[src/rtl/interp_lut_ctrl.sv]
// Sequencer between a sample stream and an 8-breakpoint interpolator: double-buffered
// weight banks with a drain-then-swap commit, and a 2-entry result FIFO.
//
// state | meaning
// RUN   | samples accepted, shadow writes and commits accepted
// DRAIN | no new samples; the last in-flight result lands in the FIFO
// SWAP  | shadow bank copied to the active bank, then back to RUN
module interp_lut_ctrl #(
  parameter int X_WIDTH      = 8,
  parameter int WEIGHT_WIDTH = 10
) (
  input  logic                      clk,
  input  logic                      rst,
  input  logic                      cfg_we,
  input  logic [2:0]                cfg_addr,
  input  logic [WEIGHT_WIDTH-1:0]   cfg_wdata,
  input  logic                      cfg_commit,
  output logic                      cfg_ready,
  input  logic                      s_valid,
  output logic                      s_ready,
  input  logic [X_WIDTH-1:0]        s_x,
  output logic                      m_valid,
  input  logic                      m_ready,
  output logic [WEIGHT_WIDTH-1:0]   m_y,
  output logic                      ip_en,
  output logic [X_WIDTH-1:0]        ip_x,
  output logic [8*WEIGHT_WIDTH-1:0] ip_weights,
  input  logic [WEIGHT_WIDTH-1:0]   ip_y,
  output logic [15:0]               res_count
);

  typedef enum logic [1:0] {RUN, DRAIN, SWAP} state_t;

  state_t                  state;
  logic [WEIGHT_WIDTH-1:0] shadow   [8];
  logic [WEIGHT_WIDTH-1:0] active   [8];
  logic [WEIGHT_WIDTH-1:0] fifo_mem [2];
  logic                    inflight;
  logic                    rd_ptr;
  logic                    wr_ptr;
  logic [1:0]              fifo_count;
  logic [1:0]              occupancy;
  logic                    push;
  logic                    pop;

  assign occupancy = fifo_count + {1'b0, inflight};
  assign push      = inflight;
  assign m_valid   = !rst && (fifo_count != 2'd0);
  assign pop       = m_valid && m_ready;
  assign m_y       = fifo_mem[rd_ptr];
  assign cfg_ready = !rst && (state == RUN);
  // A pop at this edge frees a slot, which keeps one accept per cycle with m_ready held high.
  assign s_ready   = cfg_ready && ((occupancy < 2'd2) || pop);
  assign ip_en     = s_valid && s_ready;
  assign ip_x      = s_x;

  for (genvar k = 0; k < 8; k++) begin : g_weights
    assign ip_weights[k*WEIGHT_WIDTH +: WEIGHT_WIDTH] = active[k];
  end

  always_ff @(posedge clk) begin
    if (rst) begin
      state      <= RUN;
      inflight   <= 1'b0;
      fifo_count <= 2'd0;
      rd_ptr     <= 1'b0;
      wr_ptr     <= 1'b0;
      res_count  <= 16'd0;
      for (int k = 0; k < 8; k++) begin
        shadow[k] <= '0;
        active[k] <= '0;
      end
    end else begin
      inflight <= ip_en;
      if (cfg_we && cfg_ready)
        shadow[cfg_addr] <= cfg_wdata;
      if (push) begin
        fifo_mem[wr_ptr] <= ip_y;
        wr_ptr           <= ~wr_ptr;
      end
      if (pop) begin
        rd_ptr    <= ~rd_ptr;
        res_count <= res_count + 16'd1;
      end
      fifo_count <= fifo_count + {1'b0, push} - {1'b0, pop};
      case (state)
        RUN:
          if (cfg_commit && cfg_ready)
            state <= DRAIN;
        // Nothing is accepted in DRAIN, so any pending result is pushed at this edge
        // and inflight is clear from here on; the swap can follow directly.
        DRAIN:
          state <= SWAP;
        SWAP: begin
          for (int k = 0; k < 8; k++)
            active[k] <= shadow[k];
          state <= RUN;
        end
        default:
          state <= RUN;
      endcase
    end
  end

endmodule
[config.mk]
export PLATFORM = asap7
export DESIGN_NAME = interp_lut_ctrl
export DESIGN_NICKNAME = d
export VERILOG_FILES = /design/src/rtl/interp_lut_ctrl.sv
export SDC_FILE = /design/constraint.sdc
export NUM_CORES = 1
export LEC_CHECK = 0
export ABC_CLOCK_PERIOD_IN_PS = 219
export BUFFER_PORTS_ARGS = -buffer_cell BUFx2_ASAP7_75t_R
export CAP_MARGIN = 10
export CORE_ASPECT_RATIO = 0.75
export CORE_UTILIZATION = 51
export CORNER = TC
export CTS_BUF_LIST = BUFx16f_ASAP7_75t_R
export DETAILED_ROUTE_END_ITERATION = 8
export PLACE_DENSITY = 0.75
export SLEW_MARGIN = 30
export SYNTH_ARGS = -nofsm -noshare
export SYNTH_HDL_FRONTEND = slang
export SYNTH_SLANG_ARGS = --single-unit
[constraint.sdc]
# times in ps, capacitances in fF
create_clock -name clk -period 219 [get_ports clk]
set_clock_uncertainty 5 [all_clocks]
set_input_delay 32.85 -clock clk [delete_from_list [all_inputs] [get_ports clk]]
set_output_delay 32.85 -clock clk [all_outputs]
set_load 2 [all_outputs]
==> results of run 1 <==
kinds of logic (layout without fill, tap and decap cells):
logic type	count (synthesis)	after routing	share of synthesized area, %
XOR/XNOR	7	7	0.957
AND/OR/NAND/NOR	204	207	17.2
buffers and inverters	178	402	8.57
AO/OA/AOI/OAI	231	231	22.6
flip-flops	204	204	50.7
final timing paths:
| kind | cells past startpoint | endpoint | slack (ps) |
|---|---|---|---|
| max | 5 | ip_en | -67 |
| min | 3 | fifo_mem[0][7] | 0.06 |
| max reg2reg | 6 | res_count[11] | -36 |
| min reg2reg | 1 | active[1][19] | 44 |
registers in the layout (all words and copies together), names as in the netlist, named ones only:
signal	cells
rd_ptr	1
fifo_count	2
res_count	16
state	2
active	80
shadow	80
fifo_mem	20
inflight	1
wr_ptr	1
power breakdown:
part	internal [uW]	leakage [uW]	total, uW	switching, uW
combinational	168	0.103	313	145
clock	423	0.00714	806	383
sequential	1180	0.0449	1220	38.5
total	1770	0.155	2340	566
worst max-delay path: cells and delay by family (launching register included):
| kind | cells | cell delay [ps] |
|---|---|---|
| xor gates and xnor gates | 1 | 34 |
| DFF | 1 | 59 |
| AOI/OAI and AO/OA | 1 | 26 |
| buffers and inverters | 1 | 19 |
| and+or+nand+nor | 2 | 46 |
metrics by stage:
stage / worst slack [ps] / total power [uW] / cell area (sq um) / hold WS, ps
after floorplan: -25.2 / 1460 / 118 / 34.9
after CTS: -69.4 / 2330 / 144 / 0.148
after global routing: -74.9 / 2390 / 148 / -0.0256
after detailed placement: -32.2 / 1520 / 131 / 47.4
final: -67.2 / 2340 / 148 / 0.0606
after global placement: -28.7 / 1520 / 131 / 47.0
timing repair:
action / CTS / global route
resized for setup: 76 / 41
pin swaps: 13 / 25
hold buffers: 15 / 2
endpoints found under the setup margin: 192 / 195
hold endpoints to repair: 24 / 2
setup buffers: 16 / 20
gates cloned: 19 / 9
final cells by class:
type | instances | share of cell area, %
clock buffer | 13 | 2.83
tap | 96 | 1.90
multi-input combinational | 445 | 33.4
timing repair buffer | 267 | 17.7
sequential | 204 | 40.3
inverter | 115 | 3.49
clock inverter | 7 | 0.326
cell usage in the layout, fill, tap and decap left out, drive strengths merged:
cell    Yosys  final
BUF        63    280
DFFHQN    204    204
INV       115    122
OAI22      80     80
AO21       75     75
NOR2       56     56
AND3       51     51
OA21       42     42
NAND2      29     31
OAI21      30     30
NOR3       21     21
AND2       13     13
OR3         9     10
OR4         7      7
OR2         6      6
XNOR2       6      6
OR5         4      4
AND5        4      4
OA211       3      3
AND4        3      3
NAND3       1      1
AOI21       1      1
XOR2        1      1
metal layers:
metal,up-vias,wire length [um],track usage (%)
M1,3182,-,-
M2,4382,1020,24.2
M3,462,1120,17.8
M4,112,233,2.57
M5,2,96,2.49
M6,0,0,0.0213
M7,-,0,0
==> results.md, run 1 <==
- Status: finished, violations left
- Failing checks: setup timing
- Die Area: 295 sq um
- Fin. Hold Viols: 0
- HPWL Detailed: between 1.5 and 2 mm
- Share of the synthesized area in the top cell type: between 50% and 60%
- Grt ovf: 0
- Cell Rows: 48
- Required @ worst endpoint: approximately 180 ps
- Ports: 155
- Die extent in x: 19.5 um
- Synth top cells by count: DFFHQNx1, INVx1, OAI22x1
- DRC violations left: 0
- Fin crit share: 131%
- Final slew viol count: 0
- Starting Density: 51.9%
- #FFs+latches synth: 204
- 1st-iter DRT viols: around 160
- CP max stage cell: DFFHQNx1
- CP arrival: 248 ps
- First-pass GRT wire length: about 3.7 mm
- Area of the mapped netlist: around 120 sq um
- Worst-margin pin slew: approximately 150 ps
- Post-synth top area cell: DFFHQNx1
- CTS Buffer Depth: 3
- Crit path time final: ~290 ps
- Leak: 0.155 uW
- Setup_tns: -3269 ps
- Worst r2r src: fifo_count[0]
- Final Non-Filler Cells: roughly 1,100
- Reg area: 59.5 sq um
- CTS tree: done
- # fillers: approximately 1,100
- Worst setup SP type: flip-flop
- DR WL/cell: 2.15 um
- Hold WC Path Type: primary input to flip-flop
- Area grow syn2layout: 25.8%
- Post-synthesis sequential area ratio: about half
- Clock Latency Late Sink: 66 ps
- Post-synthesis cell type count: 30
- Crit. End Element: primary output
- Fraction of layout cells with a size suffix above 1: 36.8%
- Mapped Nets: 861
- Diodes inserted: 0
- Peak Freq: 3.49 GHz
- Vias: roughly 8,000
- Most instantiated library cell after synthesis: DFFHQNx1
- Cells after DPL: ~1,100
- Final ANT Viol Nets: 0
- Core Util, Final: 65.3%
- Port bufs: 138
- Largest net degree at the start of global routing: 40
- Vias in the first global route: between 7,000 and 8,000
- Worst-path clk slew: approximately 18 ps
- WS Path Type: flip-flop to primary output
- Max IR drop VDD: between 5 and 6 mV
- Area of the multi-input gates: just under 50 sq um
- Total GRT Usage: under 10%
- Pwr dens: around 16,000 nW/um^2
- CTS Root Cell: BUFx16f
- TritonCTS Buffers: 12
- H-tree levels: 1
- Crit path max fanout: 3
- Final setup margin: -67.2 ps
- Crit. Startpoint: fifo_count[0]
- Max_cap viols: 0
- Final Setup Violations: ~170
- GPL Wtd Cong: 0.539
- Vias/cell: 7.10
- Dominant synthesized flop cell: DFFHQNx1
- Top cells by area, synth: DFFHQNx1, OAI22x1, AO21x1
- Syn. warnings: 1
- Routed wire length: 2.47 mm
- Min-delay src: ip_y[7]
- Die height: roughly 15 um
- Relative slew slack: 54.1%
- RSZ-0062 raised after global routing: yes
- TritonRoute pass-1 iters: 4
- Final net count: around 1,100
- Post-synth ARST share: 0%
- Clock Sinks: about 200
- Sequence of cells on the critical path: OR2x2, XNOR2x2, OA21x2, AND2x2, BUFx3
- Cells after Synth: between 800 and 900
- Critical Path Max Stage Delay: 59 ps
- Core Footprint: around 230 sq um
- Post-Syn Area per Cell: ~0.14 sq um
(Power assumes the default switching activity.)
==> inputs of run 2 (changes only) <==
--- a/config.mk
+++ b/config.mk
@@ -5,6 +5,7 @@
 export SDC_FILE = /design/constraint.sdc
 export NUM_CORES = 1
 export LEC_CHECK = 0
+export ABC_AREA = 1
 export ABC_CLOCK_PERIOD_IN_PS = 219
 export BUFFER_PORTS_ARGS = -buffer_cell BUFx2_ASAP7_75t_R
 export CAP_MARGIN = 10
==> run 2 against run 1 <==
Compared with the run above:
- the run still ends with setup timing unresolved
- area after synthesis down 3.3%
- synthesized cell count down 2.5%
- combinational power down 7.3%
==> results.md, run 2 <==
- Status: finished, violations left (unchanged)
- Failing checks: setup timing (unchanged)
- DRT M2 WL: 973 um (was 1.02 mm)
- R2r endpoint: res_count[4] (was res_count[11])
- Grt ovf: 0 (unchanged)
- Max_cap viols: 0 (unchanged)
- Area grow syn2layout: 24.6% (was 25.8%)
- Ports: 155 (unchanged)
- Starting Density: 52.0% (was 51.9%)
- Commonest non-fill, non-tap cells in the layout: DFFHQNx1, INVx1, BUFx2, AO22x1, OAI22x1 (was DFFHQNx1, BUFx2, INVx1, OAI22x1, AO21x1)
- Sw power: 561 uW (was 566 uW)
- Final Setup Violations: 144 (was 166)
- Diodes inserted: 0 (unchanged)
- Required @ worst endpoint: 181 ps (about the same)
- First-pass GRT wire length: 3.38 mm (was 3.73 mm)
- Relative slew slack: 49.5% (was 54.1%)
- Largest net degree at the start of global routing: 30 (was 40)
- #FFs+latches synth: 204 (unchanged)
- Cells after DPL: 1,043 (was 1,051)
- Post-synthesis simple-gate area fraction: 10.6% (was 17.2%)
- Final Non-Filler Cells: 1,118 (was 1,147)
- CTS Buffer Depth: 3 (unchanged)
- HPWL Detailed: 1.49 mm (was 1.51 mm)
- Worst setup SP type: flip-flop (unchanged)
- Post-synthesis xor/xnor area fraction: 0.424% (was 0.957%)
- Peak Freq: 3.45 GHz (was 3.49 GHz)
- CTS tree: done (unchanged)
- Mapped Nets: 840 (was 861)
- Core Footprint: 218 sq um (was 226 sq um)
- Post-synth ARST share: 0% (unchanged)
- GPL Wtd Cong: 0.547 (was 0.539)
- Area of the mapped netlist: 113 sq um (was 117 sq um)
- Synth top cells by count: INVx1, DFFHQNx1, AO22x1, OAI22x1, NOR2x1 (was DFFHQNx1, INVx1, OAI22x1)
- Worst r2r path cells: 9 (was 6)
- Vias in the first global route: 6,744 (was 7,332)
- # fillers: 1,077 (was 1,093)
- Final net count: 1,055 (was 1,082)
- Clock Latency Late Sink: 65 ps (was 66 ps)
- Worst-path clk slew: 19 ps (was 18 ps)
- Pwr dens: 16,800 nW/um^2 (was 15,900 nW/um^2)
- Hold Slack: 0.546 ps (was 0.0606 ps)
- Syn. warnings: 1 (unchanged)
- Area of the multi-input gates: 43.1 sq um (was 49.3 sq um)
- Port bufs: 138 (unchanged)
- Final slew viol count: 0 (unchanged)
- Largest family of logic cells by synthesized area: compound AO/OA/AOI/OAI gates (unchanged)
- Largest regs: active x80, shadow x80, fifo_mem x20 (unchanged)
- Share of total power in the clock network: 36.2% (was 34.4%)
- Sequence of cells on the critical path: BUFx3, NOR2x1, XOR2x2, OA21x2, AND2x4, BUFx6f (was OR2x2, XNOR2x2, OA21x2, AND2x2, BUFx3)
- Total GRT Usage: 9.03% (was 9.61%)
- RSZ-0062 raised after global routing: yes (unchanged)
- Crit. End Element: primary output (unchanged)
- 1st-iter DRT viols: 213 (was 162)
- TritonRoute pass-1 iters: 4 (unchanged)
- Final setup margin: -71.0 ps (was -67.2 ps)
- Post-synth top area cell: DFFHQNx1 (unchanged)
- Fraction of layout cells with a size suffix above 1: 33.0% (was 36.8%)
- Buffers and inverters on the worst path: 2 (was 1)
- Worst-margin pin slew: 162 ps (was 147 ps)
- Routed wire length: 2.22 mm (was 2.47 mm)
- Worst Hold End: fifo_mem[0][8] (was fifo_mem[0][7])
- Post-synthesis cell type count: 27 (was 30)
- TritonCTS Buffers: 12 (unchanged)
- Top cells by area, synth: DFFHQNx1, OAI22x1, AO22x1 (was DFFHQNx1, OAI22x1, AO21x1)
- DRC violations left: 0 (unchanged)
- Clock Sinks: 204 (unchanged)
- CP arrival: 252 ps (was 248 ps)
- Complex-gate fraction of the synthesized area: 24.9% (was 22.6%)
- Most instantiated library cell after synthesis: INVx1 (was DFFHQNx1)
- Die Area: 287 sq um (was 295 sq um)
- Cell Rows: 47 (was 48)
- Crit path max fanout: 3 (unchanged)
- Commonest non-fill, non-tap cell in the layout: DFFHQNx1 (unchanged)
- Crit path time final: 290 ps (was 286 ps)
- Reg-to-reg setup timing slack: -31 ps (was -36 ps)
- Vias/cell: 6.71 (was 7.10)
- Share of synthesized cell area in full adder, half adder and majority cells: 0% (unchanged)
- Worst slack at placement: -26.6 ps (was -32.2 ps)
- Cells after Synth: 803 (was 824)
- Min-delay src: ip_y[8] (was ip_y[7])
- Critical Path Max Stage Delay: 56 ps (was 59 ps)
- Combinational fraction of design power: 12.2% (was 13.4%)
- CTS Root Cell: BUFx16f (unchanged)
- CP max stage cell: DFFHQNx1 (unchanged)
- Leak: 0.139 uW (was 0.155 uW)
- Sequential power share: 51.6% (was 52.2%)
- Core Util, Final: 64.9% (was 65.3%)
- Fin crit share: 132% (was 131%)
- Max IR drop VDD: 6.73 mV (was 5.63 mV)
- Post-Syn Area per Cell: 0.141 sq um (was 0.142 sq um)
- Fin. Hold Viols: 0 (unchanged)
- Int Pwr: 1820 uW (was 1770 uW)
- Reg area: 59.5 sq um (unchanged)
- WS Path Type: flip-flop to primary output (unchanged)
- DR WL/cell: 1.99 um (was 2.15 um)
- Share of the synthesized area in the top cell type: 52.4% (was 50.7%)
- Hold WC Path Type: primary input to flip-flop (unchanged)
- Die height: 14.9 um (was 15.1 um)
- Dominant synthesized flop cell: DFFHQNx1 (unchanged)
- Worst r2r src: fifo_count[0] (unchanged)
- WL M3: 969 um (was 1.12 mm)
- Post-synthesis sequential area ratio: 52.4% (was 50.7%)
- Die extent in x: 19.2 um (was 19.5 um)
- M4 wire len: 206 um (was 233 um)
- Vias: 7,507 (was 8,140)
- H-tree levels: 1 (unchanged)
- Final ANT Viol Nets: 0 (unchanged)
- Hold path cells: 3 (unchanged)
- Cell family with most CP delay: flip-flops (unchanged)
- Sw Share: 23.6% (was 24.2%)
## run 2: cell types whose count changed in the layout (fill, tap and decap cells not counted), moves of 9 or more
cell | before | now
OAI21x1 | 30 | 7
AO22x1 | 0 | 80
BUFx2 | 144 | 132
AND3x1 | 49 | 7
AOI21x1 | 1 | 10
AO21x1 | 72 | 26
OA21x2 | 42 | 16
INVx1 | 108 | 202
NAND2x2 | 6 | 27
NOR3x1 | 19 | 2
BUFx12f | 11 | 0
NOR2x1 | 56 | 46
## run 2: routing by layer
metal,vias to the layer above,part of all wire [%],GRT usage [%]
M6,0,0,0.0223
M4,108,9.3,2.75
M5,2,3.2,1.88
M2,3995,44,23.6
M3,410,44,16.1
M1,2992,-,-
M7,-,0,0
## run 2: tightest hold or removal path, delay by kind of cell
| family | cells | cell delay [ps] |
|---|---|---|
| AO/OA/AOI/OAI | 1 | 20 |
| buffers and inverters | 2 | 33 |
## run 2: what timing repair did
item | CTS | global route
endpoints found under the setup margin | 110 | 128
setup buffers | 14 | 13
resized for setup | 62 | 38
pin swaps | 16 | 15
cloned | 12 | 2
endpoints found under the hold margin | 22 | 1
hold buffers | 14 | 1
## run 2: layout make-up
type | instances | area share [%]
sequential | 204 | 42.1
multi-input combinational | 350 | 30.5
timing repair buffer | 238 | 15.1
inverter | 212 | 6.81
clock buffer | 15 | 3.40
tap | 94 | 1.94
clock inverter | 5 | 0.196
## run 2: cell families after synthesis
family | Yosys count
compound gates | 220
xor+xnor | 3
buf+inv | 257
flops | 204
simple gates | 119
## run 2: how the worst max path moves through the flow
stage          slack, ps  cells after the start             to           from
2_1_floorplan        -34                      9  res_count[11]   res_count[3]
3_3_place_gp         -25                      8  res_count[11]   res_count[1]
3_5_place_dp         -27                      8  res_count[11]   res_count[1]
4_1_cts              -71                      6          ip_en  fifo_count[0]
5_1_grt              -80                      6          ip_en  fifo_count[0]
6_report             -71                      6          ip_en  fifo_count[0]
## run 2: metrics by stage
step	area, sq um	TNS (ps)	total power [uW]
finish	141	-1820	2380
detailed placement	128	-2214	1520
global route	141	-3146	2430
global placement	128	-2235	1520
CTS	139	-1294	2380
floorplan	114	-518	1460
## run 2: power groups by stage
stage,combinational (uW),clock [uW],sequential (uW)
2_1_floorplan,193,0,1270
3_3_place_gp,248,0,1270
3_5_place_dp,250,0,1270
4_1_cts,280,867,1230
5_1_grt,303,893,1230
6_report,290,861,1230
==> inputs of run 3 (changes only) <==
--- a/config.mk
+++ b/config.mk
@@ -10,6 +10,7 @@
 export BUFFER_PORTS_ARGS = -buffer_cell BUFx2_ASAP7_75t_R
 export CAP_MARGIN = 10
 export CORE_ASPECT_RATIO = 0.75
+export CORE_MARGIN = 2
 export CORE_UTILIZATION = 51
 export CORNER = TC
 export CTS_BUF_LIST = BUFx16f_ASAP7_75t_R
==> run 3 against run 2 <==
Compared with the run above:
- the run still ends with setup timing unresolved
- via count is essentially flat
- combinational power grew 3%
- sequential power is essentially flat
- critical path depth is the same
- critical path type unchanged
- critical endpoint unchanged
- largest cell class unchanged
==> results.md, run 3 (same netlist as run 2, synthesis figures left out) <==
- Failing checks: setup timing (unchanged)
- HPWL Detailed: 1.64 mm (was 1.49 mm)
- TritonCTS Buffers: 12 (unchanged)
- Design Power: 2350 uW (was 2380 uW)
- # fillers: 1,059 (was 1,077)
- Area post-placement: 129 sq um (was 128 sq um)
- Die height: 16.9 um (was 14.9 um)
- Vias in the first global route: 6,801 (was 6,744)
- Largest regs: active x80, shadow x80, fifo_mem x20 (unchanged)
- Combinational fraction of design power: 12.8% (was 12.2%)
- Final ANT Viol Nets: 0 (unchanged)
- Fraction of layout cells with a size suffix above 1: 34.4% (was 33.0%)
- Crit. End Element: primary output (unchanged)
- H-tree levels: 1 (unchanged)
- Min-delay src: ip_y[3] (was ip_y[8])
- Fin crit share: 132% (about the same)
- Vias/cell: 6.69 (was 6.71)
- Crit path time final: 290 ps (about the same)
- Fin. Hold Viols: 0 (unchanged)
- 1st-iter DRT viols: 157 (was 213)
- Ports: 155 (unchanged)
- Final net count: 1,061 (was 1,055)
- Commonest non-fill, non-tap cells in the layout: DFFHQNx1, INVx1, BUFx2, OAI22x1, BUFx3 (was DFFHQNx1, INVx1, BUFx2, AO22x1, OAI22x1)
- R2r endpoint: res_count[4] (unchanged)
- Commonest non-fill, non-tap cell in the layout: DFFHQNx1 (unchanged)
- Leak: 0.140 uW (was 0.139 uW)
- CP arrival: 252 ps (about the same)
- Crit path max fanout: 3 (unchanged)
- Clock Latency Late Sink: 65 ps (about the same)
- CTS tree: done (unchanged)
- DR WL/cell: 2.17 um (was 1.99 um)
- Relative slew slack: 59.5% (was 49.5%)
- Worst setup SP type: flip-flop (unchanged)
- Vias: 7,512 (was 7,507)
- Diodes inserted: 0 (unchanged)
- Fin area: 142 sq um (was 141 sq um)
- Routed wire length: 2.44 mm (was 2.22 mm)
- Die Area: 359 sq um (was 287 sq um)
- Max IR drop VDD: 6.70 mV (was 6.73 mV)
- Clock Sinks: 204 (unchanged)
- Largest net degree at the start of global routing: 47 (was 30)
- Hold Slack: 1.85 ps (was 0.546 ps)
- Die extent in x: 21.2 um (was 19.2 um)
- Reg area: 59.5 sq um (unchanged)
- Worst slack at placement: -31.8 ps (was -26.6 ps)
- Required @ worst endpoint: 181 ps (about the same)
- Final Setup Violations: 116 (was 144)
- Port bufs: 138 (unchanged)
- Core Util, Final: 65.5% (was 64.9%)
- Worst r2r src: fifo_count[0] (unchanged)
- Starting Density: 52.2% (was 52.0%)
- CTS Root Cell: BUFx16f (unchanged)
- WS Path Type: flip-flop to primary output (unchanged)
- CTS Buffer Depth: 3 (unchanged)
- Pwr dens: 16,500 nW/um^2 (was 16,800 nW/um^2)
- Peak Freq: 3.45 GHz (about the same)
- Worst-path clk slew: 18 ps (was 19 ps)
- RSZ-0062 raised after global routing: yes (unchanged)
- Hold WC Path Type: primary input to flip-flop (unchanged)
- Final setup margin: -70.6 ps (was -71.0 ps)
- Reg-to-reg setup timing slack: -27 ps (was -31 ps)
- Cell Rows: 47 (unchanged)
- Worst r2r path cells: 9 (unchanged)
- Grt ovf: 0 (unchanged)
- Hold path cells: 3 (unchanged)
- Sw power: 575 uW (was 561 uW)
- Worst Hold End: fifo_mem[0][3] (was fifo_mem[0][8])
- Area grow syn2layout: 25.4% (was 24.6%)
- Sw Share: 24.5% (was 23.6%)
- DRC violations left: 0 (unchanged)
- Worst-margin pin slew: 130 ps (was 162 ps)
- Int Pwr: 1770 uW (was 1820 uW)
- Final slew viol count: 0 (unchanged)
- Total GRT Usage: 7.71% (was 9.03%)
- Max_cap viols: 0 (unchanged)
- Sequential power share: 52.4% (was 51.6%)
- TritonRoute pass-1 iters: 4 (unchanged)
- First-pass GRT wire length: 3.64 mm (was 3.38 mm)
- Status: finished, violations left (unchanged)
- Share of total power in the clock network: 34.8% (was 36.2%)
- Core Footprint: 217 sq um (was 218 sq um)
- GPL Wtd Cong: 0.544 (was 0.547)
- Area of the multi-input gates: 42.8 sq um (was 43.1 sq um)
==> run 3: timing repair <==
| action | 4_1_cts | 5_1_grt |
|---|---|---|
| setup buffers | 15 | 16 |
| hold endpoints to repair | 22 | 0 |
| resized for setup | 57 | 37 |
| hold buffers | 18 | 0 |
| pin swaps | 19 | 8 |
| cloned | 10 | 4 |
| endpoints found under the setup margin | 111 | 199 |
==> run 3: area by class of cell <==
cell class,count,share of cell area [%]
clock buffers,13,2.93
clock inverters,6,0.523
inverters,212,6.77
multi-input cells,349,30.1
flip-flops and latches,204,41.8
well taps,94,1.93
repair buffers,245,15.9
==> run 3: per-layer routing <==
layer	wire, um	share of wire [%]	track usage (%)
M2	1010	41	18.3
M5	101	4.1	1.87
M3	1080	44	14.4
M7	0	0	0
M6	4	0.16	0.136
M4	246	10	2.96
==> run 3: stage by stage <==
stage                     cells  TNS, ps
after floorplan             803     -518
after global placement     1046    -1722
after detailed placement   1046    -1997
after CTS                  1107    -1767
after global routing       1123    -2394
final                      1123    -1913
==> run 3: how the worst max path moves through the flow <==
stage               cells past startpoint           from       endpoint  slack [ps]
floorplan                               9   res_count[3]  res_count[11]         -34
global placement                        8   res_count[0]  res_count[12]         -30
detailed placement                      8   res_count[0]  res_count[11]         -32
CTS                                     6  fifo_count[0]          ip_en         -74
global route                            6  fifo_count[0]          ip_en         -77
finish                                  6  fifo_count[0]          ip_en         -71
==> run 3: power groups by stage <==
stage	clock network (uW)	logic, uW	registers (uW)
floorplan	0	193	1270
global placement	0	252	1270
detailed placement	0	254	1270
CTS	823	288	1230
global route	854	314	1230
finish	819	300	1230
==> run 3: worst max-delay path: stages, from the launching register on <==
cell and delay (ps):
DFFHQNx1 56, BUFx3 22, NOR2x1 10, XOR2x2 37
OA21x2 26, AND2x4 20, BUFx6f 15
